### config.mk
export PLATFORM = ihp-sg13g2
export DESIGN_NAME = mem_access_unit
export DESIGN_NICKNAME = d
export VERILOG_FILES = /design/src/rtl/mem_access_pkg.sv /design/src/rtl/load_store_align.sv /design/src/rtl/mem_access_unit.sv
export SDC_FILE = /design/constraint.sdc
export NUM_CORES = 1
export LEC_CHECK = 0
export BUFFER_PORTS_ARGS = -buffer_cell sg13g2_buf_2
export CAP_MARGIN = 20
export CORE_MARGIN = 20
export CORE_UTILIZATION = 52
export DETAILED_ROUTE_END_ITERATION = 12
export GPL_ROUTABILITY_DRIVEN = 0
export PLACE_DENSITY = 0.82
export SLEW_MARGIN = 0
export SYNTH_ARGS = -nofsm -noshare
export SYNTH_HDL_FRONTEND = slang
export SYNTH_SLANG_ARGS = --single-unit
### constraint.sdc
create_clock -name clk -period 1.7 [get_ports clk]
set_input_delay 0.17 -clock clk [delete_from_list [all_inputs] [get_ports clk]]
set_output_delay 0.17 -clock clk [all_outputs]
set_load 0.02 [all_outputs]
### src/rtl/mem_access_pkg.sv
// Shared types and constants for the MEM-stage load/store unit.
package mem_access_pkg;

  typedef enum logic [1:0] {
    S_IDLE,
    S_REQ,
    S_DONE
  } state_t;

  localparam logic [1:0] FAULT_NONE     = 2'b00;
  localparam logic [1:0] FAULT_MISALIGN = 2'b01;
  localparam logic [1:0] FAULT_TIMEOUT  = 2'b10;
  localparam logic [1:0] FAULT_ILLEGAL  = 2'b11;

  localparam logic [2:0] F3_B  = 3'b000;
  localparam logic [2:0] F3_H  = 3'b001;
  localparam logic [2:0] F3_W  = 3'b010;
  localparam logic [2:0] F3_BU = 3'b100;
  localparam logic [2:0] F3_HU = 3'b101;

endpackage

### src/rtl/load_store_align.sv
// Width decode for RV32I accesses: store lane steering, load
// extraction/extension, alignment and illegal-code checks.
module load_store_align
  import mem_access_pkg::*;
(
  input  logic [2:0]  funct3,
  input  logic [1:0]  addr_lo,
  input  logic        is_load,
  input  logic        is_store,
  input  logic [31:0] wr_data,
  input  logic [31:0] rdata,
  output logic [31:0] wdata,
  output logic [3:0]  be,
  output logic [31:0] rd_ext,
  output logic        misaligned,
  output logic        illegal
);

  logic [7:0]  rd_byte;
  logic [15:0] rd_half;

  assign rd_byte = rdata[{addr_lo, 3'b000} +: 8];
  assign rd_half = addr_lo[1] ? rdata[31:16] : rdata[15:0];

  always_comb begin
    wdata      = '0;
    be         = '0;
    rd_ext     = '0;
    misaligned = 1'b0;
    illegal    = is_load && is_store;
    if (is_load) begin
      unique case (funct3)
        F3_B:  rd_ext = {{24{rd_byte[7]}}, rd_byte};
        F3_BU: rd_ext = {24'd0, rd_byte};
        F3_H: begin
          misaligned = addr_lo[0];
          rd_ext     = {{16{rd_half[15]}}, rd_half};
        end
        F3_HU: begin
          misaligned = addr_lo[0];
          rd_ext     = {16'd0, rd_half};
        end
        F3_W: begin
          misaligned = |addr_lo;
          rd_ext     = rdata;
        end
        default: illegal = 1'b1;
      endcase
    end else if (is_store) begin
      unique case (funct3)
        F3_B: begin
          wdata = {4{wr_data[7:0]}};
          be    = 4'b0001 << addr_lo;
        end
        F3_H: begin
          misaligned = addr_lo[0];
          wdata      = {2{wr_data[15:0]}};
          be         = addr_lo[1] ? 4'b1100 : 4'b0011;
        end
        F3_W: begin
          misaligned = |addr_lo;
          wdata      = wr_data;
          be         = 4'b1111;
        end
        default: illegal = 1'b1;
      endcase
    end
  end

endmodule

### src/rtl/mem_access_unit.sv
// MEM-stage load/store unit: valid/ready data bus master with
// width steering, load extension, stall and fault reporting.
module mem_access_unit
  import mem_access_pkg::*;
#(
  parameter int TIMEOUT_CYCLES = 255
) (
  input  logic        clk,
  input  logic        reset,
  input  logic        req_valid_i,
  input  logic        mem_rd_i,
  input  logic        mem_wr_i,
  input  logic [2:0]  funct3_i,
  input  logic [31:0] addr_i,
  input  logic [31:0] wr_data_i,
  output logic        stall_o,
  output logic        done_o,
  output logic [31:0] rd_data_o,
  output logic [1:0]  fault_o,
  output logic        bus_req_o,
  output logic        bus_we_o,
  output logic [31:0] bus_addr_o,
  output logic [31:0] bus_wdata_o,
  output logic [3:0]  bus_be_o,
  input  logic        bus_ready_i,
  input  logic [31:0] bus_rdata_i
);

  localparam bit TO_EN = TIMEOUT_CYCLES != 0;
  localparam int CW =
    TO_EN ? $clog2(TIMEOUT_CYCLES + 1) : 1;
  localparam int TO_LAST_I =
    TO_EN ? TIMEOUT_CYCLES - 1 : 0;
  localparam logic [CW-1:0] TO_LAST = TO_LAST_I[CW-1:0];

  state_t          state, state_n;
  logic            start;
  logic            to_hit;
  logic [CW-1:0]   cnt;
  logic [2:0]      ld_f3;
  logic [1:0]      ld_lo;

  logic [31:0]     st_wdata;
  logic [3:0]      st_be;
  logic            st_mis;
  logic            st_ill;
  logic [31:0]     st_unused_rd;

  logic [31:0]     ld_ext;
  logic [31:0]     ld_unused_wdata;
  logic [3:0]      ld_unused_be;
  logic            ld_unused_mis;
  logic            ld_unused_ill;

  assign start  = req_valid_i && (mem_rd_i || mem_wr_i);
  assign to_hit = TO_EN && (cnt == TO_LAST);

  load_store_align u_req_align (
    .funct3     (funct3_i),
    .addr_lo    (addr_i[1:0]),
    .is_load    (mem_rd_i),
    .is_store   (mem_wr_i),
    .wr_data    (wr_data_i),
    .rdata      (32'd0),
    .wdata      (st_wdata),
    .be         (st_be),
    .rd_ext     (st_unused_rd),
    .misaligned (st_mis),
    .illegal    (st_ill)
  );

  load_store_align u_rd_align (
    .funct3     (ld_f3),
    .addr_lo    (ld_lo),
    .is_load    (1'b1),
    .is_store   (1'b0),
    .wr_data    (32'd0),
    .rdata      (bus_rdata_i),
    .wdata      (ld_unused_wdata),
    .be         (ld_unused_be),
    .rd_ext     (ld_ext),
    .misaligned (ld_unused_mis),
    .illegal    (ld_unused_ill)
  );

  always_comb begin
    state_n   = state;
    stall_o   = 1'b0;
    done_o    = 1'b0;
    bus_req_o = 1'b0;
    unique case (state)
      S_IDLE: begin
        stall_o = start;
        if (start)
          state_n = (st_ill || st_mis) ? S_DONE : S_REQ;
      end
      S_REQ: begin
        stall_o   = 1'b1;
        bus_req_o = 1'b1;
        if (bus_ready_i || to_hit)
          state_n = S_DONE;
      end
      S_DONE: begin
        done_o  = 1'b1;
        state_n = S_IDLE;
      end
      default: state_n = S_IDLE;
    endcase
  end

  always_ff @(posedge clk) begin
    if (reset) begin
      state       <= S_IDLE;
      bus_we_o    <= 1'b0;
      bus_addr_o  <= '0;
      bus_wdata_o <= '0;
      bus_be_o    <= '0;
      rd_data_o   <= '0;
      fault_o     <= FAULT_NONE;
      cnt         <= '0;
      ld_f3       <= '0;
      ld_lo       <= '0;
    end else begin
      state <= state_n;
      unique case (state)
        S_IDLE: begin
          if (start) begin
            if (st_ill) begin
              fault_o   <= FAULT_ILLEGAL;
              rd_data_o <= '0;
            end else if (st_mis) begin
              fault_o   <= FAULT_MISALIGN;
              rd_data_o <= '0;
            end else begin
              bus_we_o    <= mem_wr_i;
              bus_addr_o  <= {addr_i[31:2], 2'b00};
              bus_wdata_o <= st_wdata;
              bus_be_o    <= st_be;
              ld_f3       <= funct3_i;
              ld_lo       <= addr_i[1:0];
              cnt         <= '0;
            end
          end
        end
        S_REQ: begin
          // ready in the final timeout cycle still completes cleanly
          if (bus_ready_i) begin
            fault_o   <= FAULT_NONE;
            rd_data_o <= bus_we_o ? '0 : ld_ext;
          end else if (to_hit) begin
            fault_o   <= FAULT_TIMEOUT;
            rd_data_o <= '0;
          end else begin
            cnt <= cnt + 1'b1;
          end
        end
        default: ;
      endcase
    end
  end

endmodule

==> results.md, run 1 <==
- In this run the count of I/O pins placed on the die edge is 211.
- The post-route clock skew is 11.9 ps.
- The fraction of layout instances using a drive strength above 1 is 24.1%.
- The number of nets in the final layout is 1,210.
- The synthesized design contains 116 register bits.
- For this run, the number of Yosys warnings is 1.
- The worst hold slack across all endpoints is 16.2 ps.
- Setup repair after global routing left no endpoint under its margin.
- The final critical-path share of the clock period is 90.2%.
- The root buffer cell chosen for the clock tree is sg13g2_buf_8.
- The vertical die dimension is 184 um.
- The worst hold path belongs to the class input pin to flop.
- IR analysis of the VDD net gives a maximum drop of 0.0189 V.
- The type of the worst setup path is flop to flop.
- The transition time at the pin with the least slew margin is 554 ps.
- The total number of placement rows is 37.
- Summing all placed instances gives a cell area of 0.0136 mm2.
- The number of global-route vias before repair is 6,417.
- At the later pin of the worst-skew pair, clock insertion delay measures 360 ps.
- Derived from the worst setup path, the maximum achievable clock frequency is 0.652 GHz.
- For the finished layout, the period the worst path requires is 1530 ps.
- For this block, wires on Metal2 add up to 15.5 mm.
- The horizontal extent of the die is 184 um.
- The total area inside the core boundary comes to 0.0201 mm2.
- After clock tree synthesis, the clock-pin slew on the worst setup and hold paths is 20 ps.
- In this run, CTS created clock tree buffers numbering 49.
- The leakage dissipation is 397 nW.
- The final setup violation count is 0.
- Each instance of the synthesized netlist takes up on average 16.0 um2.
- The die covers 0.0340 mm2.
- The checks that failed: max-fanout violations.
- The initial antenna violation count is 0.
- Across all layers, the routed design uses 6,313 vias.
- The antenna diode count is 0.
- The biggest area contributor in the post-synthesis netlist is sg13g2_dfrbpq_1.
- Counting every sink on the clock net gives 116.
- The mapped netlist covers 0.0109 mm2.
- The worst slew slack as a fraction of its limit is 77.9%.
- Global routing finished with a remaining overflow of 0.
- Wires add up to 29.7 mm.
- The total negative slack for setup checks is 0 ps.
- The final routed DRC violation total is 0.
- The average detailed-routed wire length per instance is 26.6 um.
- During tapcell insertion the tool placed 0 well taps.
- The share of the Yosys chip area taken by registers is 52.4%.
- The starting density of the core is 53.9%.
- The number of instances in the placed design is 1,019.
- The total power after layout is 8.44 mW.
- The finished layout holds 1,115 standard cells, fillers aside.
- The synthesized design devotes to its leading area cell type 52.4% of total area.
- The H-tree was split into 5 levels.
- The arrival time of data at the critical path endpoint is 1780 ps.
- Global routing consumed, over all layers together, 11.5% of the routing resources.
- Fill cells in the final layout number 851.
- At the placement stage, the worst setup path has a slack of 158 ps.
- Buffers placed on the I/O ports in this run total 208.
- No sink is reached through more buffers than the 3 on the longest clock path.
- The first TritonRoute pass finished after 5 iterations.
- The startpoint kind of the worst setup timing path is a flop.
- The post-layout instance area is 0.0157 mm2.
- The distinct cell type count of the synthesized netlist is 31.
- In this run, post-CTS repair resized a total of 0 instances.
- The number of max-cap violations is 0.
- For the worst setup path, the data required time is 1940 ps.
- The HPWL after detailed placement is 22.1 mm.
- From synthesis to final layout, the design area changed by 44.7%.
- The count of pins over their slew limit was 0.
- The routed via count divided by cell count is 5.66.
- Ranked by total cell area, the synthesized netlist is headed by sg13g2_dfrbpq_1, sg13g2_a21oi_1, sg13g2_nand2_1.
- The share of the core filled with cells in the final layout is 78.0%.
- The final count of hold timing violations is 0.
- The clock tree from TritonCTS is done.
- The power per unit of standard cell area is 537 mW/mm2.
- For this block, the initial DRC count from the detailed router was 401.
- The max-fanout violation count is 1.
- The worst path meets setup with 167 ps of slack.
- Entering global routing, the biggest net connects 17 pins.
- Synthesis produced 679 cells.
- The routed design uses 1.49 mm of Metal4 wire.
- The detail route stage leaves a number of antenna-violating nets equal to 0.
- The first global-routing pass estimated 44.1 mm of wire.
- The largest fanout on the critical path is 8.
- The run finished, with violations left.
- The Metal3 wire length is 12.6 mm.
- The nature of the critical path endpoint is a flop.
## cell type report
| type | instances | area, um2 | share of cell area, % |
|---|---|---|---|
| sequential | 116 | 5680 | 36.2 |
| multi-input combinational | 485 | 4450 | 28.3 |
| timing repair buffer | 320 | 3060 | 19.5 |
| clock buffer | 49 | 1500 | 9.58 |
| tie | 118 | 856 | 5.45 |
| inverter | 15 | 81.6 | 0.520 |
| clock inverter | 12 | 65.3 | 0.416 |
## report_power, final
group | switching, mW | internal (mW)
Clock | 1.14 | 2.80
Combinational | 0.390 | 0.276
Sequential | 0.0303 | 3.80
Total | 1.56 | 6.88
## cell usage after synthesis
| library cell | n |
|---|---|
| sg13g2_a21o_1 | 42 |
| sg13g2_a21oi_1 | 134 |
| sg13g2_a221oi_1 | 6 |
| sg13g2_a22oi_1 | 17 |
| sg13g2_and2_1 | 1 |
| sg13g2_and3_1 | 1 |
| sg13g2_buf_1 | 40 |
| sg13g2_buf_16 | 3 |
| sg13g2_buf_2 | 15 |
| sg13g2_buf_4 | 1 |
| sg13g2_buf_8 | 2 |
| sg13g2_dfrbpq_1 | 116 |
| sg13g2_inv_1 | 15 |
| sg13g2_mux2_1 | 10 |
| sg13g2_nand2_1 | 149 |
| sg13g2_nand2b_1 | 5 |
| sg13g2_nand3_1 | 42 |
| sg13g2_nand3b_1 | 1 |
| sg13g2_nand4_1 | 3 |
| sg13g2_nor2_1 | 10 |
| sg13g2_nor2_2 | 1 |
| sg13g2_nor2b_1 | 19 |
| sg13g2_nor2b_2 | 2 |
| sg13g2_nor3_1 | 10 |
| sg13g2_nor4_1 | 1 |
| sg13g2_o21ai_1 | 25 |
| sg13g2_or2_1 | 4 |
| sg13g2_or3_1 | 1 |
| sg13g2_or4_1 | 1 |
| sg13g2_tiehi | 1 |
| sg13g2_tielo | 1 |
## layer usage
metal | track usage [%] | vias to the layer above | part of all wire, %
Metal3 | 17.3 | 249 | 42
Metal4 | 0.706 | 7 | 5.0
Metal2 | 29.3 | 2896 | 52
Metal5 | 0 | - | 0.18
Metal1 | - | 3161 | -
## placed cells by master, fill, tap and decap left out, types with 2 or more instances in the layout
| master | n |
|---|---|
| sg13g2_nor2_1 | 10 |
| sg13g2_dlygate4sd3_1 | 35 |
| sg13g2_tiehi | 116 |
| sg13g2_o21ai_1 | 25 |
| sg13g2_buf_2 | 214 |
| sg13g2_buf_16 | 16 |
| sg13g2_buf_8 | 34 |
| sg13g2_a21oi_1 | 134 |
| sg13g2_a21o_1 | 42 |
| sg13g2_a221oi_1 | 6 |
| sg13g2_inv_1 | 27 |
| sg13g2_nand2b_1 | 5 |
| sg13g2_buf_4 | 2 |
| sg13g2_or2_1 | 4 |
| sg13g2_dfrbpq_1 | 116 |
| sg13g2_buf_1 | 68 |
| sg13g2_mux2_1 | 10 |
| sg13g2_nand4_1 | 3 |
| sg13g2_nand3_1 | 42 |
| sg13g2_tielo | 2 |
| sg13g2_a22oi_1 | 17 |
| sg13g2_nor2b_1 | 19 |
| sg13g2_nor3_1 | 10 |
| sg13g2_nand2_1 | 149 |
| sg13g2_nor2b_2 | 2 |
## path summary, 6_finish.rpt
check                 start  slack, ps              to  cells after the start
max                  cnt[4]        170    rd_data_o[7]                      8
min            wr_data_i[4]         20  bus_wdata_o[4]                      3
max reg2reg          cnt[4]        170    rd_data_o[7]                      8
min reg2reg  bus_wdata_o[1]        290  bus_wdata_o[1]                      2
## registers in the layout, summed over array words and instances, names as in the netlist
| register | count |
|---|---|
| bus_addr_o | 30 |
| bus_be_o | 4 |
| bus_wdata_o | 32 |
| bus_we_o | 1 |
| cnt | 8 |
| fault_o | 2 |
| ld_f3 | 3 |
| ld_lo | 2 |
| rd_data_o | 32 |
| state | 2 |
## cell families after synthesis
family | share of synthesized area, %
AOI/OAI and AO/OA | 20.7
buffers and inverters | 6.50
DFF | 52.4
muxes | 1.67
other | 0.134
and+or+nand+nor | 18.6
## repair_timing
action                                 in CTS  in global routing
endpoints found under the hold margin      33                  2
hold buffers                               33                  2
setup buffers                               0                  0
## critical path, stage by stage (launching register included)
cell and delay (ps):
sg13g2_dfrbpq_1 230, sg13g2_nand3_1 190, sg13g2_or4_1 240, sg13g2_a221oi_1 150, sg13g2_o21ai_1 90, sg13g2_nor2b_2 140, sg13g2_buf_4 110, sg13g2_buf_2 120
sg13g2_a21o_1 130
No activity file was read; power rests on OpenSTA's default activity.
==> run 2, diff against run 1 <==
- BUFFER_PORTS_ARGS: -buffer_cell sg13g2_buf_2 -> -buffer_cell sg13g2_buf_1
==> run 2 against run 1 <==
The flow still finishes with violations (max-fanout violations). Sequential share of layout area increased by 0.87 points. Design area fell by 2.4%. Clock power barely moved. Critical endpoint is now bus_addr_o[15].
==> results.md, run 2 (same netlist as run 1, synthesis figures left out) <==
- The final reports fail on max-fanout violations.
- The global-route wire length before repair is 42.1 mm (-4.7%).
- The HPWL after detailed placement is 21.6 mm (-2.2%).
- The time the final worst path needs with I/O delays and setup is 1590 ps (+54.5 ps).
- The final setup violation count came to 0 (unchanged).
- The power per unit of standard cell area is 547 mW/mm2 (+1.8%).
- The core outline area was 0.0201 mm2 (unchanged).
- The aggregate global-route resource usage came to 10.9% (-0.53 points).
- The final count of hold timing violations is 0 (unchanged).
- The final routed DRC violation total was 0 (unchanged).
- The worst slew slack as a fraction of its limit is 81.0% (+3.1 points).
- The most common cell after layout, fill and taps aside is sg13g2_buf_1.
- The area growth from synthesis to layout is 41.2%.
- The vias after detailed routing is 6,197 (-1.8%).
- The total negative slack for setup checks is 0 ps (unchanged).
- The arrival time of data at the critical path endpoint is 1830 ps (+50 ps).
- The leakage dissipation is 408 nW (+2.8%).
- The vertical die dimension is 184 um (unchanged).
- The horizontal extent of the die is 184 um (unchanged).
- The number of nets in the final layout is 1,212 (+0.17%).
- The reg-to-reg critical path startpoint is state[1].
- The worst hold path belongs to the class input pin to flop.
- The slack of the worst reg-to-reg path is 120 ps (-50 ps).
- The post-route clock skew is 6.08 ps (-5.83 ps).
- The routed via count divided by cell count is 5.55 (-2.0%).
- The worst-case clock buffer depth came to 3 (unchanged).
- The number of instances in the placed design was 1,018 (-0.098%).
- The initial antenna violation count is 0 (unchanged).
- The buffer cell driving the clock tree root is sg13g2_buf_8.
- The maximum number of pins on one net before global-route repair is 17 (unchanged).
- The fraction of layout instances using a drive strength above 1 was 5.64% (-18 points).
- The number of violations reported at the end of detailed-routing iteration 0 is 399 (-0.50%).
- The floorplan die area is 0.0340 mm2 (unchanged).
- The remaining number of nets flagged by the antenna check after routing is 0 (unchanged).
- The number of global-route vias before repair is 6,077 (-5.3%).
- The required time at the worst-slack endpoint is 1940 ps (about the same).
- The destination of the worst hold path is bus_wdata_o[3].
- The maximum level of the CTS H-tree is 5 (unchanged).
- The transition time at the pin with the least slew margin is 476 ps (-78.4 ps).
- The largest registers in the layout are bus_wdata_o x32, rd_data_o x32, bus_addr_o x30.
- The residual overflow from global routing is 0 (unchanged).
- The starting density of the core came to 53.9% (unchanged).
- The routed wire length is 28.2 mm (-5.1%).
- Setup repair after global routing left no endpoint under its margin.
- In the layout the commonest cells are sg13g2_buf_1, sg13g2_nand2_1, sg13g2_a21oi_1.
- The share of the core filled with cells in the final layout is 76.1% (-1.8 points).
- The worst setup path is launched from an input pin.
- The worst hold path depth is 3 (unchanged).
- The TritonCTS sink count is 116 (unchanged).
- Tracing the worst setup path back leads to its startpoint at funct3_i[1].
- The max-fanout violation count is 1 (unchanged).
- The clock-pin slew on the worst setup and hold paths came to 20 ps (about the same).
- The number of non-filler instances in the completed layout came to 1,117 (+0.18%).
- The count of input and output buffers is 208 (unchanged).
- TritonCTS built the clock tree.
- The worst reg2reg path depth is 8 (unchanged).
- The count of inserted tapcells was 0 (unchanged).
- The nature of the critical path endpoint is a flop.
- The largest fanout on the critical path is 8 (unchanged).
- The launch point of the worst hold path is wr_data_i[3].
- The length of the first detailed-routing pass in iterations was 4 (-1).
- The timing-limited maximum frequency came to 0.630 GHz (-3.4%).
- The final critical-path share of the clock period is 93.4% (+3.2 points).
- In this run the critical register-to-register path is captured at bus_addr_o[15].
- The type of the worst setup path is input pin to flop.
- The total clock buffers created by CTS is 49 (unchanged).
- The flow ran to the end, but the final reports show violations.
- The average detailed-routed wire length per instance is 25.2 um (-5.3%).
- The maximum VDD drop is 0.00776 V (-59%).
- The number of max-cap violations came to 0 (unchanged).
- The clock network latency to the later pin of the worst-skew pair is 360 ps (about the same).
- The top-level I/O count was 211 (unchanged).
- The antenna diode count was 0 (unchanged).
- The total number of placement rows is 37 (unchanged).
- The count of pins over their slew limit came to 0 (unchanged).
==> run 2: layout make-up <==
| type | instances | area, um2 |
|---|---|---|
| Sequential cell | 116 | 5680 |
| Clock inverter | 12 | 65.3 |
| Inverter | 15 | 81.6 |
| Fill cell | 866 | 4810 |
| Timing Repair Buffer | 322 | 2690 |
| Multi-Input combinational cell | 485 | 4450 |
| Clock buffer | 49 | 1500 |
| Tie cell | 118 | 856 |
==> run 2: report_power, final <==
group          internal [mW]  switching (mW)
clock network           2.80            1.13
logic                  0.238           0.382
registers               3.80          0.0288
==> run 2: timing repair <==
action / in CTS / in global routing
gates resized for setup: 0 / 3
endpoints found under the hold margin: 31 / 1
endpoints found under the setup margin: 0 / 3
setup buffers: 0 / 3
hold buffers: 34 / 1
==> run 2: worst max path at each step <==
stage                     endpoint  cells past startpoint  slack [ps]
global placement    bus_addr_o[23]                      9         160
detailed placement  bus_addr_o[26]                      9          70
finish              bus_addr_o[15]                     10         110
floorplan            rd_data_o[21]                      8         370
CTS                 bus_addr_o[15]                      8          40
global route        bus_addr_o[13]                     10           7
==> run 2: routing by layer <==
| metal | track usage, % | vias to the layer above | wire length, um |
|---|---|---|---|
| Metal5 | 0 | - | 0 |
| Metal4 | 0.186 | 0 | 1420 |
| Metal3 | 16.2 | 200 | 12000 |
| Metal2 | 28.7 | 2826 | 14800 |
| Metal1 | - | 3171 | - |
==> run 2: worst max-delay path, cell delays in order <==
cell and delay [ps]:
sg13g2_buf_1 140, sg13g2_nor2b_2 190, sg13g2_nand3_1 100, sg13g2_a22oi_1 200, sg13g2_or2_2 210, sg13g2_buf_1 130, sg13g2_buf_2 150, sg13g2_nand2_1 80
sg13g2_a21oi_1 90, sg13g2_dlygate4sd3_1 380
==> run 2: metrics by stage <==
stage | setup slack (ps) | total power [mW] | instance area (um2) | hold slack [ps]
detailed placement | 65.7 | 4.40 | 13200 | 289
CTS | 43.2 | 8.38 | 15300 | 0.467
global placement | 165 | 4.39 | 13200 | 281
finish | 113 | 8.38 | 15300 | 11.6
global route | 6.80 | 8.62 | 15300 | 8.79
floorplan | 375 | 4.23 | 11700 | 276
==> run 3, diff against run 2 <==
- CORE_UTILIZATION: 52 -> 55
- SYNTH_HIERARCHICAL: not set -> 1
==> run 3 against run 2 <==
The run still ends with max-fanout violations unresolved. Cell count increased by 4.6%. Via count increased by 2.1%. Clock-buffer cell count unchanged. Core utilization increased by 2.4 points. Sequential share of layout area decreased by 1.5 points. Critical path type is now flop to flop. Critical endpoint is now rd_data_o[1]. Largest cell class unchanged. Highest routed layer unchanged.
==> results.md, run 3 <==
- The number of instances in the placed design is 1,077 (+5.8%).
- The worst reg2reg path depth is 8 (unchanged).
- The post-route clock skew is 9.70 ps (+3.62 ps).
- The HPWL after detailed placement is 22.3 mm (+3.1%).
- The worst hold slack across all endpoints was 39.0 ps (+27.4 ps).
- The category of cells accounting for the largest share of critical-path delay is buffers and inverters.
- The TritonCTS sink count was 116 (unchanged).
- The number of max-cap violations is 0 (unchanged).
- The critical path is of the flop to flop type.
- The number of non-filler instances in the completed layout is 1,168 (+4.6%).
- The global-route wire length before repair came to 44.4 mm (+5.6%).
- The most common cell after layout, fill and taps aside is sg13g2_buf_1.
- The final setup violation count is 0 (unchanged).
- In this run the worst setup path begins at ld_lo[1].
- The count of fill cells added during filler insertion is 886 (+2.3%).
- The remaining number of nets flagged by the antenna check after routing is 0 (unchanged).
- The aggregate global-route resource usage is 11.4% (+0.44 points).
- The clock-pin slew on the worst setup and hold paths is 20 ps (about the same).
- The vias after detailed routing came to 6,330 (+2.1%).
- The number of nets in the final layout is 1,263 (+4.2%).
- The maximum VDD drop is 0.0103 V (+32%).
- The routed wire length is 29.2 mm (+3.8%).
- The mean post-synth cell area was 15.8 um2 (-0.99%).
- Setup repair after global routing left no endpoint under its margin.
- The worst path buffer plus inverter count is 3 (-1).
- In the layout the commonest cells are sg13g2_buf_1, sg13g2_nand2_1, sg13g2_tiehi.
- The total number of placement rows is 37 (unchanged).
- The number of instances in the synthesized netlist is 737 (+8.5%).
- The required time at the worst-slack endpoint was 1950 ps (about the same).
- The length of routed Metal4 wiring was 837 um (-41%).
- The starting density of the core was 57.3% (+3.5 points).
- The antenna diode count is 0 (unchanged).
- The final reports fail on max-fanout violations.
- The worst-case clock buffer depth is 3 (unchanged).
- The worst hold path depth is 3 (unchanged).
- The maximum level of the CTS H-tree is 5 (unchanged).
- The count of pins over their slew limit is 0 (unchanged).
- The initial antenna violation count is 0 (unchanged).
- The clock network latency to the later pin of the worst-skew pair was 360 ps (about the same).
- The count of cell instances traversed by the critical path is 8 (-2).
- The leakage dissipation was 381 nW (-6.7%).
- The total clock buffers created by CTS is 49 (unchanged).
- In this run the most critical hold path is launched from addr_i[0].
- The arrival time of data at the critical path endpoint is 1750 ps (-80 ps).
- The length of the first detailed-routing pass in iterations is 4 (unchanged).
- Compared with the post-synthesis result, the final layout area differs by 36.9%.
- The vertical die dimension came to 186 um (+0.63%).
- The top-level I/O count is 211 (unchanged).
- The number of global-route vias before repair is 6,449 (+6.1%).
- The maximum number of pins on one net before global-route repair is 28 (+11).
- The tightest min-delay check is of the input pin to flop type.
- The core outline area is 0.0203 mm2 (+1.0%).
- The total routed wire length on the Metal2 layer is 15.5 mm (+4.9%).
- The timing-limited maximum frequency is 0.668 GHz (+6.0%).
- The final routed DRC violation total is 0 (unchanged).
- The post-CTS setup buffer count is 0 (unchanged).
- The synthesized area is 0.0117 mm2 (+7.5%).
- The cell sitting at the root of the clock tree is a sg13g2_buf_8.
- The final critical-path share of the clock period is 88.1% (-5.3 points).
- The count of input and output buffers is 208 (unchanged).
- The worst setup path is captured at a flop.
- The fraction of layout instances using a drive strength above 1 was 7.53% (+1.9 points).
- The transition time at the pin with the least slew margin is 393 ps (-82.6 ps).
- The final count of hold timing violations came to 0 (unchanged).
- The residual overflow from global routing came to 0 (unchanged).
- The worst slew slack as a fraction of its limit is 84.3% (+3.3 points).
- The number of violations reported at the end of detailed-routing iteration 0 is 414 (+3.8%).
- The run finished, with violations left.
- The routed via count divided by cell count is 5.42 (-2.3%).
- The largest fanout on the critical path came to 8 (unchanged).
- The startpoint kind of the worst setup timing path is a flop.
- The number of warning messages in the yosys log is 5 (+4).
- The max-fanout violation count is 1 (unchanged).
- The horizontal extent of the die came to 186 um (+0.63%).
- The count of inserted tapcells is 0 (unchanged).
- The clock tree from TritonCTS is done.
- The Metal3 wire length is 12.9 mm (+7.7%).
- The floorplan die area is 0.0345 mm2 (+1.3%).
- The standard cell with the maximum stage delay on the critical path is sg13g2_buf_1.
- The average detailed-routed wire length per instance is 25.0 um (-0.73%).
- In this run the critical register-to-register path is launched from ld_lo[1].
- The power per unit of standard cell area is 522 mW/mm2 (-4.5%).
- Traced cell by cell, the critical path runs through buf_1 -> buf_1 -> mux2_1 -> mux2_1 -> a22oi_1 -> inv_1 -> and2_1 -> a21o_1.
- In the final layout, the registers with the most flip-flops are bus_wdata_o x32, rd_data_o x32, bus_addr_o x30.
- The biggest cell delay along the critical path is 270 ps (-110 ps).
- The time the final worst path needs with I/O delays and setup is 1500 ps (-90.0 ps).
[run 3: cell type report]
type / count / area, um2 / share of cell area (%)
Clock buffer: 49 / 1500 / 9.42
Clock inverter: 12 / 65.3 / 0.409
Inverter: 21 / 118 / 0.738
Multi-Input combinational cell: 533 / 5100 / 31.9
Sequential cell: 116 / 5680 / 35.6
Tie cell: 119 / 864 / 5.41
Timing Repair Buffer: 318 / 2640 / 16.5
[run 3: worst min-delay path, stage by stage]
cell and delay [ps]:
sg13g2_buf_1 90, sg13g2_nand2_1 50, sg13g2_a21oi_1 50
[run 3: power by group]
group / internal, mW / switching, mW
registers: 3.78 / 0.0248
logic: 0.245 / 0.368
clock network: 2.80 / 1.12
[run 3: repair_timing]
action | in CTS | in global routing
endpoints found under the hold margin | 30 | 0
hold buffers | 30 | 0
resized for setup | 0 | 0
[run 3: worst paths after layout]
path,end,slack (ps)
max,rd_data_o[1],200
min,ld_lo[0],40
max reg2reg,rd_data_o[1],200
min reg2reg,bus_wdata_o[1],300
[run 3: through the flow]
stage               setup slack [ps]  total power [mW]  instance area, um2  util (%)  TNS (ps)
floorplan                        249              4.22               12500         -         0
global placement                 117              4.37               13900      68.4         0
detailed placement             -18.6              4.38               13900      68.4     -26.2
CTS                              199              8.35               16000      78.5         0
global route                     127              8.58               16000      78.5         0
finish                           203              8.34               16000      78.5         0
[run 3: per-layer routing]
metal	vias up	global-route usage [%]	share of wire [%]
Metal1	3291	-	-
Metal2	2883	29.1	53
Metal3	156	17.5	44
Metal4	0	0.0788	2.9
Metal5	-	0	0
